===== src/rtl/iir_pkg.sv =====
`default_nettype none
// ============================================================================
// Module      : iir_pkg
// Description : Shared constants, state encoding and the round/saturate
//               helper for the time-multiplexed biquad cascade.
// Revision    : 1.0 - initial release
// ============================================================================
package iir_pkg;

    // Coefficient slot indices inside one section
    localparam logic [2:0] c_b0 = 3'd0;
    localparam logic [2:0] c_b1 = 3'd1;
    localparam logic [2:0] c_b2 = 3'd2;
    localparam logic [2:0] c_a1 = 3'd3;
    localparam logic [2:0] c_a2 = 3'd4;
    localparam int         c_n_coef = 5;

    // Controller state encoding
    localparam logic [2:0] c_st_idle    = 3'd0;
    localparam logic [2:0] c_st_wait_in = 3'd1;
    localparam logic [2:0] c_st_mac     = 3'd2;
    localparam logic [2:0] c_st_out     = 3'd3;
    localparam logic [2:0] c_st_done    = 3'd4;

    // MAC unit control: hold, start a new sum, add to the running sum
    localparam logic [1:0] c_op_hold = 2'd0;
    localparam logic [1:0] c_op_clr  = 2'd1;
    localparam logic [1:0] c_op_acc  = 2'd2;

    typedef struct packed {
        logic              hit;
        logic signed [63:0] val;
    } sat_res_t;

    // Round half-up at the binary point, then clamp to a dw-bit signed range.
    // Works on a 64-bit container so any accumulator up to 64 bits fits.
    function automatic sat_res_t round_sat(input logic signed [63:0] acc,
                                           input int dw, input int cfrac);
        sat_res_t           res;
        logic signed [63:0] r;
        logic signed [63:0] hi;
        logic signed [63:0] lo;
        r       = (acc + (64'sd1 <<< (cfrac - 1))) >>> cfrac;
        hi      = (64'sd1 <<< (dw - 1)) - 64'sd1;
        lo      = -(64'sd1 <<< (dw - 1));
        res.hit = 1'b0;
        res.val = r;
        if (r > hi) begin
            res.val = hi;
            res.hit = 1'b1;
        end else if (r < lo) begin
            res.val = lo;
            res.hit = 1'b1;
        end
        return res;
    endfunction

endpackage
`default_nettype wire


===== src/rtl/iir_sos_tdm_mac.sv =====
`default_nettype none
// ============================================================================
// Module      : iir_mac_unit
// Description : Signed multiply-accumulate with round-half-up and saturation
//               of the running sum back to the data width. The finished
//               result and its saturation flag are combinational views of
//               the accumulator.
// Revision    : 1.0 - initial release
// ============================================================================
module iir_mac_unit
    import iir_pkg::*;
#(
    parameter int DW    = 24,
    parameter int CW    = 24,
    parameter int AW    = 48,
    parameter int CFRAC = 22
) (
    input  logic                 clk,
    input  logic                 rst_n,
    input  logic [1:0]           op,
    input  logic                 sub,
    input  logic signed [DW-1:0] data,
    input  logic signed [CW-1:0] coef,
    output logic signed [DW-1:0] result,
    output logic                 sat_hit
);

    logic signed [DW+CW-1:0] w_prod;
    logic signed [AW-1:0]    w_term;
    logic signed [AW-1:0]    r_acc;
    sat_res_t                w_fin;
    logic                    w_unused_hi;

    // The full product fits in DW+CW bits, so it is negated only after
    // widening to AW; this keeps -(min*min) representable.
    assign w_prod = (DW+CW)'(data) * (DW+CW)'(coef);
    assign w_term = sub ? -AW'(w_prod) : AW'(w_prod);

    // Accumulator: load first product of a section, then add the rest
    always_ff @(posedge clk or negedge rst_n) begin
        if (!rst_n) begin
            r_acc <= '0;
        end else begin
            case (op)
                c_op_clr: r_acc <= w_term;
                c_op_acc: r_acc <= r_acc + w_term;
                default:  r_acc <= r_acc;
            endcase
        end
    end

    assign w_fin       = round_sat(64'(r_acc), DW, CFRAC);
    assign result      = w_fin.val[DW-1:0];
    assign sat_hit     = w_fin.hit;
    assign w_unused_hi = ^w_fin.val[63:DW];

endmodule
`default_nettype wire


===== src/rtl/iir_sos_tdm.sv =====
`default_nettype none
// ============================================================================
// Module      : iir_sos_tdm
// Description : N_SECT cascaded Direct-Form-I biquads sharing one MAC, five
//               products per section per sample. Coefficients are written at
//               run time while idle or done; a run ends after N_SAMPLES
//               outputs. Optional output-settling detector is built when
//               IIR_STABLE_DETECT_EN is defined.
// Revision    : 1.0 - initial release
// ============================================================================
module iir_sos_tdm
    import iir_pkg::*;
#(
    parameter int DW         = 24,
    parameter int CW         = 24,
    parameter int CFRAC      = 22,
    parameter int AW         = 48,
    parameter int N_SECT     = 4,
    parameter int N_SAMPLES  = 2048,
    parameter int ADDR_W     = 11,
    parameter int STB_THRESH = 16,
    parameter int STB_COUNT  = 64
) (
    input  logic                  clk,
    input  logic                  rst_n,
    input  logic                  start,
    input  logic signed [DW-1:0]  data_in,
    input  logic                  data_in_valid,
    output logic                  data_in_ready,
    input  logic                  coef_we,
    input  logic [3:0]            coef_sect,
    input  logic [2:0]            coef_idx,
    input  logic signed [CW-1:0]  coef_wdata,
    output logic                  busy,
    output logic                  filter_done,
    output logic [ADDR_W-1:0]     addr,
    output logic signed [DW-1:0]  data_out,
    output logic                  data_out_valid,
    output logic                  sat_flag,
    output logic                  stable_out
);

    localparam logic signed [CW-1:0] c_coef_one = CW'(1) << CFRAC;

    logic [2:0]           r_state;
    logic [2:0]           w_next;
    logic [3:0]           r_sect;
    logic [2:0]           r_phase;
    logic [ADDR_W-1:0]    r_idx;
    logic [ADDR_W-1:0]    r_addr;
    logic signed [DW-1:0] r_dout;
    logic                 r_dval;
    logic                 r_sat;
    logic signed [DW-1:0] r_x;

    logic signed [DW-1:0] r_x1 [N_SECT];
    logic signed [DW-1:0] r_x2 [N_SECT];
    logic signed [DW-1:0] r_y1 [N_SECT];
    logic signed [DW-1:0] r_y2 [N_SECT];
    logic signed [CW-1:0] r_coef [N_SECT][c_n_coef];

    logic                 w_cfg_ok;
    logic                 w_start_ok;
    logic                 w_last_prod;
    logic                 w_fin;
    logic signed [CW-1:0] w_cb [c_n_coef];
    logic signed [DW-1:0] w_sx1, w_sx2, w_sy1, w_sy2;
    logic signed [DW-1:0] w_x;
    logic [1:0]           w_op;
    logic                 w_sub;
    logic signed [CW-1:0] w_coef;
    logic signed [DW-1:0] w_data;
    logic signed [DW-1:0] w_res;
    logic                 w_hit;

    assign w_cfg_ok    = (r_state == c_st_idle) || (r_state == c_st_done);
    assign w_start_ok  = start && w_cfg_ok;
    assign w_last_prod = (r_phase == 3'd4) && (r_sect == 4'(N_SECT - 1));
    // The accumulator holds a finished section result at the first product of
    // the following section and during OUT.
    assign w_fin       = ((r_state == c_st_mac) && (r_phase == 3'd0) && (r_sect != 4'd0))
                         || (r_state == c_st_out);

    // Controller state register
    always_ff @(posedge clk or negedge rst_n) begin
        if (!rst_n) r_state <= c_st_idle;
        else        r_state <= w_next;
    end

    // Next-state and status decode
    always_comb begin
        w_next        = r_state;
        busy          = 1'b0;
        filter_done   = 1'b0;
        data_in_ready = 1'b0;
        case (r_state)
            c_st_idle: begin
                if (start) w_next = c_st_wait_in;
            end
            c_st_wait_in: begin
                busy          = 1'b1;
                data_in_ready = 1'b1;
                if (data_in_valid) w_next = c_st_mac;
            end
            c_st_mac: begin
                busy = 1'b1;
                if (w_last_prod) w_next = c_st_out;
            end
            c_st_out: begin
                busy = 1'b1;
                if (r_idx == ADDR_W'(N_SAMPLES - 1)) w_next = c_st_done;
                else                                 w_next = c_st_wait_in;
            end
            c_st_done: begin
                filter_done = 1'b1;
                if (start) w_next = c_st_wait_in;
            end
            default: w_next = c_st_idle;
        endcase
    end

    // Select the current section's coefficients and history
    always_comb begin
        for (int k = 0; k < c_n_coef; k++) w_cb[k] = '0;
        w_sx1 = '0;
        w_sx2 = '0;
        w_sy1 = '0;
        w_sy2 = '0;
        for (int s = 0; s < N_SECT; s++) begin
            if (r_sect == 4'(s)) begin
                for (int k = 0; k < c_n_coef; k++) w_cb[k] = r_coef[s][k];
                w_sx1 = r_x1[s];
                w_sx2 = r_x2[s];
                w_sy1 = r_y1[s];
                w_sy2 = r_y2[s];
            end
        end
    end

    // Section 0 takes the accepted sample; later sections chain the previous result
    assign w_x = (r_sect == 4'd0) ? r_x : w_res;

    // Operand sequence: b0*x, b1*x1, b2*x2, -a1*y1, -a2*y2
    always_comb begin
        w_op   = c_op_hold;
        w_sub  = 1'b0;
        w_coef = w_cb[c_b0];
        w_data = w_x;
        if (r_state == c_st_mac) begin
            w_op = (r_phase == 3'd0) ? c_op_clr : c_op_acc;
            case (r_phase)
                3'd1:    begin w_coef = w_cb[c_b1]; w_data = w_sx1; end
                3'd2:    begin w_coef = w_cb[c_b2]; w_data = w_sx2; end
                3'd3:    begin w_coef = w_cb[c_a1]; w_data = w_sy1; w_sub = 1'b1; end
                3'd4:    begin w_coef = w_cb[c_a2]; w_data = w_sy2; w_sub = 1'b1; end
                default: begin w_coef = w_cb[c_b0]; w_data = w_x; end
            endcase
        end
    end

    iir_mac_unit #(
        .DW    (DW),
        .CW    (CW),
        .AW    (AW),
        .CFRAC (CFRAC)
    ) u_mac (
        .clk     (clk),
        .rst_n   (rst_n),
        .op      (w_op),
        .sub     (w_sub),
        .data    (w_data),
        .coef    (w_coef),
        .result  (w_res),
        .sat_hit (w_hit)
    );

    // Datapath: sequencing counters, section history, coefficients, outputs
    always_ff @(posedge clk or negedge rst_n) begin
        if (!rst_n) begin
            r_sect  <= '0;
            r_phase <= '0;
            r_idx   <= '0;
            r_addr  <= '0;
            r_dout  <= '0;
            r_dval  <= 1'b0;
            r_sat   <= 1'b0;
            r_x     <= '0;
            for (int s = 0; s < N_SECT; s++) begin
                r_x1[s] <= '0;
                r_x2[s] <= '0;
                r_y1[s] <= '0;
                r_y2[s] <= '0;
                for (int k = 0; k < c_n_coef; k++)
                    r_coef[s][k] <= (k == 0) ? c_coef_one : '0;
            end
        end else begin
            r_dval <= 1'b0;
            if (w_fin && w_hit) r_sat <= 1'b1;

            if (w_start_ok) begin
                r_idx  <= '0;
                r_addr <= '0;
                r_sat  <= 1'b0;
                for (int s = 0; s < N_SECT; s++) begin
                    r_x1[s] <= '0;
                    r_x2[s] <= '0;
                    r_y1[s] <= '0;
                    r_y2[s] <= '0;
                end
            end

            // Out-of-range section or slot simply matches nothing
            if (coef_we && w_cfg_ok) begin
                for (int s = 0; s < N_SECT; s++)
                    for (int k = 0; k < c_n_coef; k++)
                        if (coef_sect == 4'(s) && coef_idx == 3'(k))
                            r_coef[s][k] <= coef_wdata;
            end

            case (r_state)
                c_st_wait_in: begin
                    if (data_in_valid) begin
                        r_x     <= data_in;
                        r_sect  <= '0;
                        r_phase <= '0;
                    end
                end
                c_st_mac: begin
                    if (r_phase == 3'd4) begin
                        r_phase <= '0;
                        r_sect  <= r_sect + 4'd1;
                    end else begin
                        r_phase <= r_phase + 3'd1;
                    end
                    if (r_phase == 3'd0) begin
                        r_x <= w_x;
                        // Retire the previous section now that its result is final
                        for (int s = 0; s < N_SECT - 1; s++) begin
                            if (r_sect == 4'(s + 1)) begin
                                r_x2[s] <= r_x1[s];
                                r_x1[s] <= r_x;
                                r_y2[s] <= r_y1[s];
                                r_y1[s] <= w_res;
                            end
                        end
                    end
                end
                c_st_out: begin
                    r_x2[N_SECT-1] <= r_x1[N_SECT-1];
                    r_x1[N_SECT-1] <= r_x;
                    r_y2[N_SECT-1] <= r_y1[N_SECT-1];
                    r_y1[N_SECT-1] <= w_res;
                    r_dout <= w_res;
                    r_dval <= 1'b1;
                    r_addr <= r_idx;
                    r_idx  <= r_idx + 1'b1;
                end
                default: ;
            endcase
        end
    end

    assign addr           = r_addr;
    assign data_out       = r_dout;
    assign data_out_valid = r_dval;
    assign sat_flag       = r_sat;

`ifdef IIR_STABLE_DETECT_EN
    localparam int c_stb_w = $clog2(STB_COUNT + 1);

    logic [c_stb_w-1:0]  r_stb_cnt;
    logic signed [DW:0]  w_diff;
    logic [DW:0]         w_adiff;

    // r_dout still holds y[n-1] while OUT computes y[n]
    assign w_diff  = (DW+1)'(w_res) - (DW+1)'(r_dout);
    assign w_adiff = w_diff[DW] ? (DW+1)'(-w_diff) : (DW+1)'(w_diff);

    // Saturating count of consecutive quiet outputs
    always_ff @(posedge clk or negedge rst_n) begin
        if (!rst_n) begin
            r_stb_cnt <= '0;
        end else if (w_start_ok) begin
            r_stb_cnt <= '0;
        end else if (r_state == c_st_out) begin
            if (w_adiff < (DW+1)'(STB_THRESH)) begin
                if (r_stb_cnt != c_stb_w'(STB_COUNT)) r_stb_cnt <= r_stb_cnt + 1'b1;
            end else begin
                r_stb_cnt <= '0;
            end
        end
    end

    assign stable_out = (r_stb_cnt >= c_stb_w'(STB_COUNT));
`else
    localparam int c_unused_stb = STB_THRESH + STB_COUNT;
    assign stable_out = 1'b0;
`endif

endmodule
`default_nettype wire


===== config.mk =====
export PLATFORM = ihp-sg13g2
export DESIGN_NAME = iir_sos_tdm
export DESIGN_NICKNAME = d
export VERILOG_FILES = /design/src/rtl/iir_pkg.sv /design/src/rtl/iir_sos_tdm_mac.sv /design/src/rtl/iir_sos_tdm.sv
export SDC_FILE = /design/constraint.sdc
export NUM_CORES = 2
export LEC_CHECK = 0
export ABC_AREA = 1
export BUFFER_PORTS_ARGS = -buffer_cell sg13g2_buf_1
export CAP_MARGIN = 20
export CORE_UTILIZATION = 45
export CTS_CLUSTER_SIZE = 7
export DETAILED_ROUTE_END_ITERATION = 12
export SLEW_MARGIN = 20
export SYNTH_ARGS = -nofsm -noshare
export SYNTH_HDL_FRONTEND = slang
export SYNTH_SLANG_ARGS = --single-unit

===== constraint.sdc =====
create_clock -name clk -period 13.3 [get_ports clk]
set_clock_uncertainty 0.05 [all_clocks]
set_input_delay 2.66 -clock clk [delete_from_list [all_inputs] [get_ports clk]]
set_output_delay 2.66 -clock clk [all_outputs]
set_load 0.005 [all_outputs]

==> results.md <==
Flow run:
- Max-cap violations in this run came to 0.

Setup path:
- The critical path class is register to register.
- Broken down by cell family, the worst path's largest delay share belongs to simple AND/OR/NAND/NOR gates.
- The most frequent cell on the critical path is sg13g2_nand2_2.
- The endpoint of the worst register-to-register path is u_mac.r_acc[47]$_DFFE_PN0P_.
- The critical path ends at u_mac.r_acc[47]$_DFFE_PN0P_.
- In this design, the stage delay of the slowest critical-path cell is ~0.34 ns.
- STA classifies the critical path endpoint as a register.
- Tracing the worst setup path back leads to its startpoint at u_mac.r_acc[21]$_DFFE_PN0P_.
- In this run the critical register-to-register path is launched from u_mac.r_acc[21]$_DFFE_PN0P_.
- The worst register-to-register path has a setup slack of about 3.1 ns.
- The cell with the biggest individual delay on the critical path is sg13g2_buf_1.
- The length in cells of the worst reg-to-reg path is between 90 and 100.
- The logic depth of the worst setup path including buffers is about 90.
- The startpoint kind of the worst setup timing path is a register.
- The data required time at the worst endpoint is 13.53 ns.
- Along the worst path, the maximum fanout reaches 8.
- Data arrives at the worst endpoint at 10.44 ns.
- The critical path contains buffers and inverters numbering 9 combined.

Floorplanning:
- For this configuration, the core starts out at a cell density of 45.2%.
- The core box area is 301,000 um2.
- The number of rows created at floorplan is 145.
- The floorplan step defined a die boundary enclosing roughly 340,000 um2.
- Pin placement for this block handled just over 100 I/O pins.
- The die is 585 um tall.
- Measured along the x axis, the die boundary spans 585 um.
- The number of well taps is 0.

Timing:
- At the pin with the least slew margin, the transition time is 0.932 ns.
- The number of max-fanout violations in the final report came to 1.
- The fmax is approximately 98 MHz.
- The count of final max-slew check failures is 0.
- The total negative slack for setup checks is 0 ns.
- In this run the tightest slew margin relative to its limit is about 63%.
- The total count of hold-check failures in the final report is 0.
- The final critical path takes up 76.8% of the cycle.
- Setup repair after global routing left no endpoint under its margin.
- The least setup slack across all paths after layout is 3.09 ns.
- The final critical delay including setup and external delays is 10.21 ns.
- Setup violations remaining at the end of the flow were counted as 0.

Placement:
- Timing analysis after detailed placement gives a worst setup slack of ~3.2 ns.
- The count of buffers added on input and output ports is between 90 and 100.
- The placed instances occupy a cell area of roughly 130,000 um2.
- Detailed placement ended at an HPWL of 250,000 um.
- The weighted congestion reported at the end of routability-driven placement is around 0.50.

Clock tree:
- The tree built by TritonCTS fans out to between 900 and 1,000 sinks.
- Clock-pin slew was measured on the worst setup and hold paths at 0.03 ns.
- The H-tree was split into 5 levels.
- Counting along the longest clock path gives a buffer depth of 4.
- In this run, CTS created clock tree buffers numbering between 150 and 200.
- TritonCTS built the clock tree.
- The number of gates resized after CTS was 0.
- The later pin in the worst-skew pair is clocked with a latency of approximately 0.45 ns.
- For this design, the CTS-stage hold fixing added 0 buffers.
- Clock tree synthesis selected as its root buffer the cell sg13g2_buf_16.
- The post-CTS setup-driven buffer insertion count is 0.

Route:
- The first detailed-routing pass ran for 5 iterations.
- The average wire per standard cell is 29.6 um.
- Once detail routing completed, the nets flagged for antenna violations numbered 0.
- After detailed routing, the number of remaining DRC violations is 0.
- The routed layout has 68,697 vias.
- In this run, the number of DRC markers left after iteration 0 of detailed routing was 4,331.
- The final wirelength is between 300,000 and 400,000 um.
- Using the TritonRoute via totals, the vias-per-cell ratio works out to 6.53.

Power:
- The power density relative to cell area is between 100 and 150 nW/um2.
- The analysis attributes to cell leakage a power of between 10,000 and 15,000 nW.
- The largest vdd supply drop is about 7400 uV.
- The completed layout was analyzed and its total power is between 15 and 20 mW.

Final layout:
- Relative to the synthesized area, the layout overhead comes to 5.59%.
- Measured on the finished design, the core utilization comes to 47.7%.
- The area used by multi-input combinational logic is roughly 73,000 um2.
- The number of nets in the layout is between 10,000 and 15,000.
- The sequential cell area in the final layout is roughly 49,000 um2.
- Once layout is done, the placed cells without fillers occupy approximately 140,000 um2.
- The layout has approximately 18,000 filler cells.
- The number of antenna diodes in the final layout is 0.
- The proportion of layout cells with a drive suffix above 1 is just under 7%.

Outcome:
- The checks that failed: fanout limit.
- The flow ran to the end, but the final reports show violations.

Synthesis:
- The synthesis warning total is 1.
- The average instance in the mapped netlist occupies 13.6 um2.
- Synthesis produced a netlist with a net count of 10,089.
- The synthesized netlist contains 42 unique library cells.
- The portion of the post-synthesis area used by sequential elements is roughly 36%.
- The cell count after synthesis came out at ~10,000.
- In this run, synthesis produced a sequential element count of between 900 and 1,000.
- Summing every instance area after synthesis gives 136,000 um2.
- The commonest register cell after synthesis is sg13g2_dfrbpq_1.

GRT:
- The total overflow reported by the global router is 0.
- The wire length of the first global-routing pass is approximately 470,000 um.
- The via count of the first global-routing pass is between 60,000 and 70,000.
- The initial antenna violation count is 3.
- Global routing consumed, over all layers together, a little under an eighth of the routing resources.
- The pin count of the biggest net entering global routing is 17.

Worst hold path:
- The worst min-delay path class is register to register.
[sequential cells by signal, summed over array words and instances (netlist names)]
register / count
sat_flag: 1
r_x1: 96
r_sect: 4
r_state: 3
addr: 11
r_y2: 96
data_out_valid: 1
r_coef: 480
r_phase: 3
r_idx: 11
r_x2: 96
u_mac.r_acc: 48
data_out: 24
r_y1: 96
r_x: 24
[synthesized netlist by cell type (15+ instances only)]
| library cell | number | area (um2) |
|---|---|---|
| sg13g2_nand3b_1 | 16 | 203 |
| sg13g2_a21oi_2 | 45 | 653 |
| sg13g2_buf_2 | 50 | 454 |
| sg13g2_nand3_1 | 635 | 5760 |
| sg13g2_nor2b_1 | 138 | 1250 |
| sg13g2_xnor2_1 | 488 | 7080 |
| sg13g2_nand2b_2 | 15 | 218 |
| sg13g2_a22oi_1 | 471 | 5110 |
| sg13g2_inv_4 | 25 | 272 |
| sg13g2_nand2_1 | 1592 | 11600 |
| sg13g2_a21o_1 | 188 | 2390 |
| sg13g2_a21oi_1 | 615 | 5580 |
| sg13g2_inv_1 | 719 | 3910 |
| sg13g2_nor4_1 | 29 | 316 |
| sg13g2_buf_4 | 111 | 1610 |
| sg13g2_nand2_2 | 295 | 3210 |
| sg13g2_nor2_2 | 55 | 599 |
| sg13g2_o21ai_1 | 1073 | 9730 |
| sg13g2_buf_16 | 51 | 2310 |
| sg13g2_or4_1 | 19 | 276 |
| sg13g2_dfrbpq_1 | 994 | 48700 |
| sg13g2_buf_8 | 55 | 1300 |
| sg13g2_and2_1 | 185 | 1680 |
| sg13g2_inv_2 | 58 | 421 |
| sg13g2_nor3_1 | 19 | 172 |
| sg13g2_nor2_1 | 615 | 4460 |
| sg13g2_buf_1 | 472 | 3430 |
| sg13g2_xor2_1 | 736 | 10700 |
| sg13g2_nand2b_1 | 210 | 1910 |
[area by class of cell]
type	count	area share (%)
clock buffer	205	6.47
sequential	994	33.9
multi-input combinational	7480	51.0
tie	1	0.00505
timing repair buffer	1022	5.16
inverter	815	3.45
[kinds of logic (layout without fill, tap and decap cells)]
kind of cell              count (synthesis)  after routing  synth area share, %
AOI/OAI and AO/OA                      2394           2394                 17.3
xor gates and xnor gates               1224           1224                 13.1
buffers and inverters                  1554           2042                 10.3
DFF                                     994            994                 35.8
muxes                                     1              1               0.0133
other                                     1              1              0.00533
and+or+nand+nor                        3861           3861                 23.6
[how the worst min path moves through the flow]
stage / depth (start not counted) / slack (ns) / from / to
floorplan: 1 / 0.21 / r_idx[1]$_DFFE_PN0P_ / r_idx[1]$_DFFE_PN0P_
global placement: 2 / 0.23 / r_coef[131]$_DFFE_PN0P_ / r_coef[131]$_DFFE_PN0P_
detailed placement: 2 / 0.23 / addr[4]$_DFFE_PN0P_ / addr[4]$_DFFE_PN0P_
CTS: 2 / 0.18 / r_x1[2]$_DFFE_PN0P_ / r_x2[2]$_DFFE_PN0P_
global route: 2 / 0.19 / r_x1[2]$_DFFE_PN0P_ / r_x2[2]$_DFFE_PN0P_
finish: 2 / 0.24 / r_coef[242]$_DFFE_PN0P_ / r_coef[242]$_DFFE_PN0P_
[layer usage]
layer	track usage (%)	vias up	routed length, um
Metal1	-	34436	-
Metal2	26.6	32181	154000
Metal3	19.1	2021	143000
Metal4	0.322	59	13600
Metal5	0.0285	-	567
[cells in the final DEF (no fill, tap or decap), types with 2 or more instances in the layout]
cell	Yosys	final
sg13g2_inv_1	719	719
sg13g2_nor2_1	615	615
sg13g2_or2_1	9	9
sg13g2_nor2_2	55	55
sg13g2_a21o_1	188	188
sg13g2_nor2b_2	9	9
sg13g2_nor2b_1	138	138
sg13g2_o21ai_1	1073	1073
sg13g2_dfrbpq_1	994	994
sg13g2_or4_1	19	19
sg13g2_nor3_2	5	5
sg13g2_a21oi_2	45	45
sg13g2_inv_4	25	25
sg13g2_buf_1	472	1022
sg13g2_nor3_1	19	19
sg13g2_xor2_1	736	736
sg13g2_a221oi_1	2	2
sg13g2_a22oi_1	471	471
sg13g2_xnor2_1	488	488
sg13g2_nor4_1	29	29
sg13g2_inv_16	7	7
sg13g2_nand3b_1	16	16
sg13g2_nand4_1	10	10
sg13g2_inv_8	6	6
sg13g2_nand2b_1	210	210
sg13g2_nand2_2	295	295
sg13g2_nand2b_2	15	15
sg13g2_inv_2	58	58
sg13g2_nand3_1	635	635
sg13g2_and2_1	185	185
sg13g2_buf_16	51	205
sg13g2_or2_2	2	2
sg13g2_a21oi_1	615	615
sg13g2_nand2_1	1592	1592
[power breakdown]
group	internal [mW]	switching, mW
Combinational	3.11	5.60
Clock	2.24	1.03
Sequential	4.68	0.194
[per-stage QoR]
step / hold slack [ns] / cells
after floorplan: 0.214 / 10029
after global placement: 0.227 / 10312
after detailed placement: 0.231 / 10312
after CTS: 0.176 / 10517
after global routing: 0.187 / 10517
final: 0.237 / 10517
[worst reg2reg max path: cells and delay by family (launching register included)]
kind | cells | stage delay, ns
flops | 1 | 0.24
xor+xnor | 3 | 0.51
compound gates | 3 | 0.37
buf+inv | 9 | 1.16
simple gates | 76 | 7.78
No activity file was read; power rests on OpenSTA's default activity.
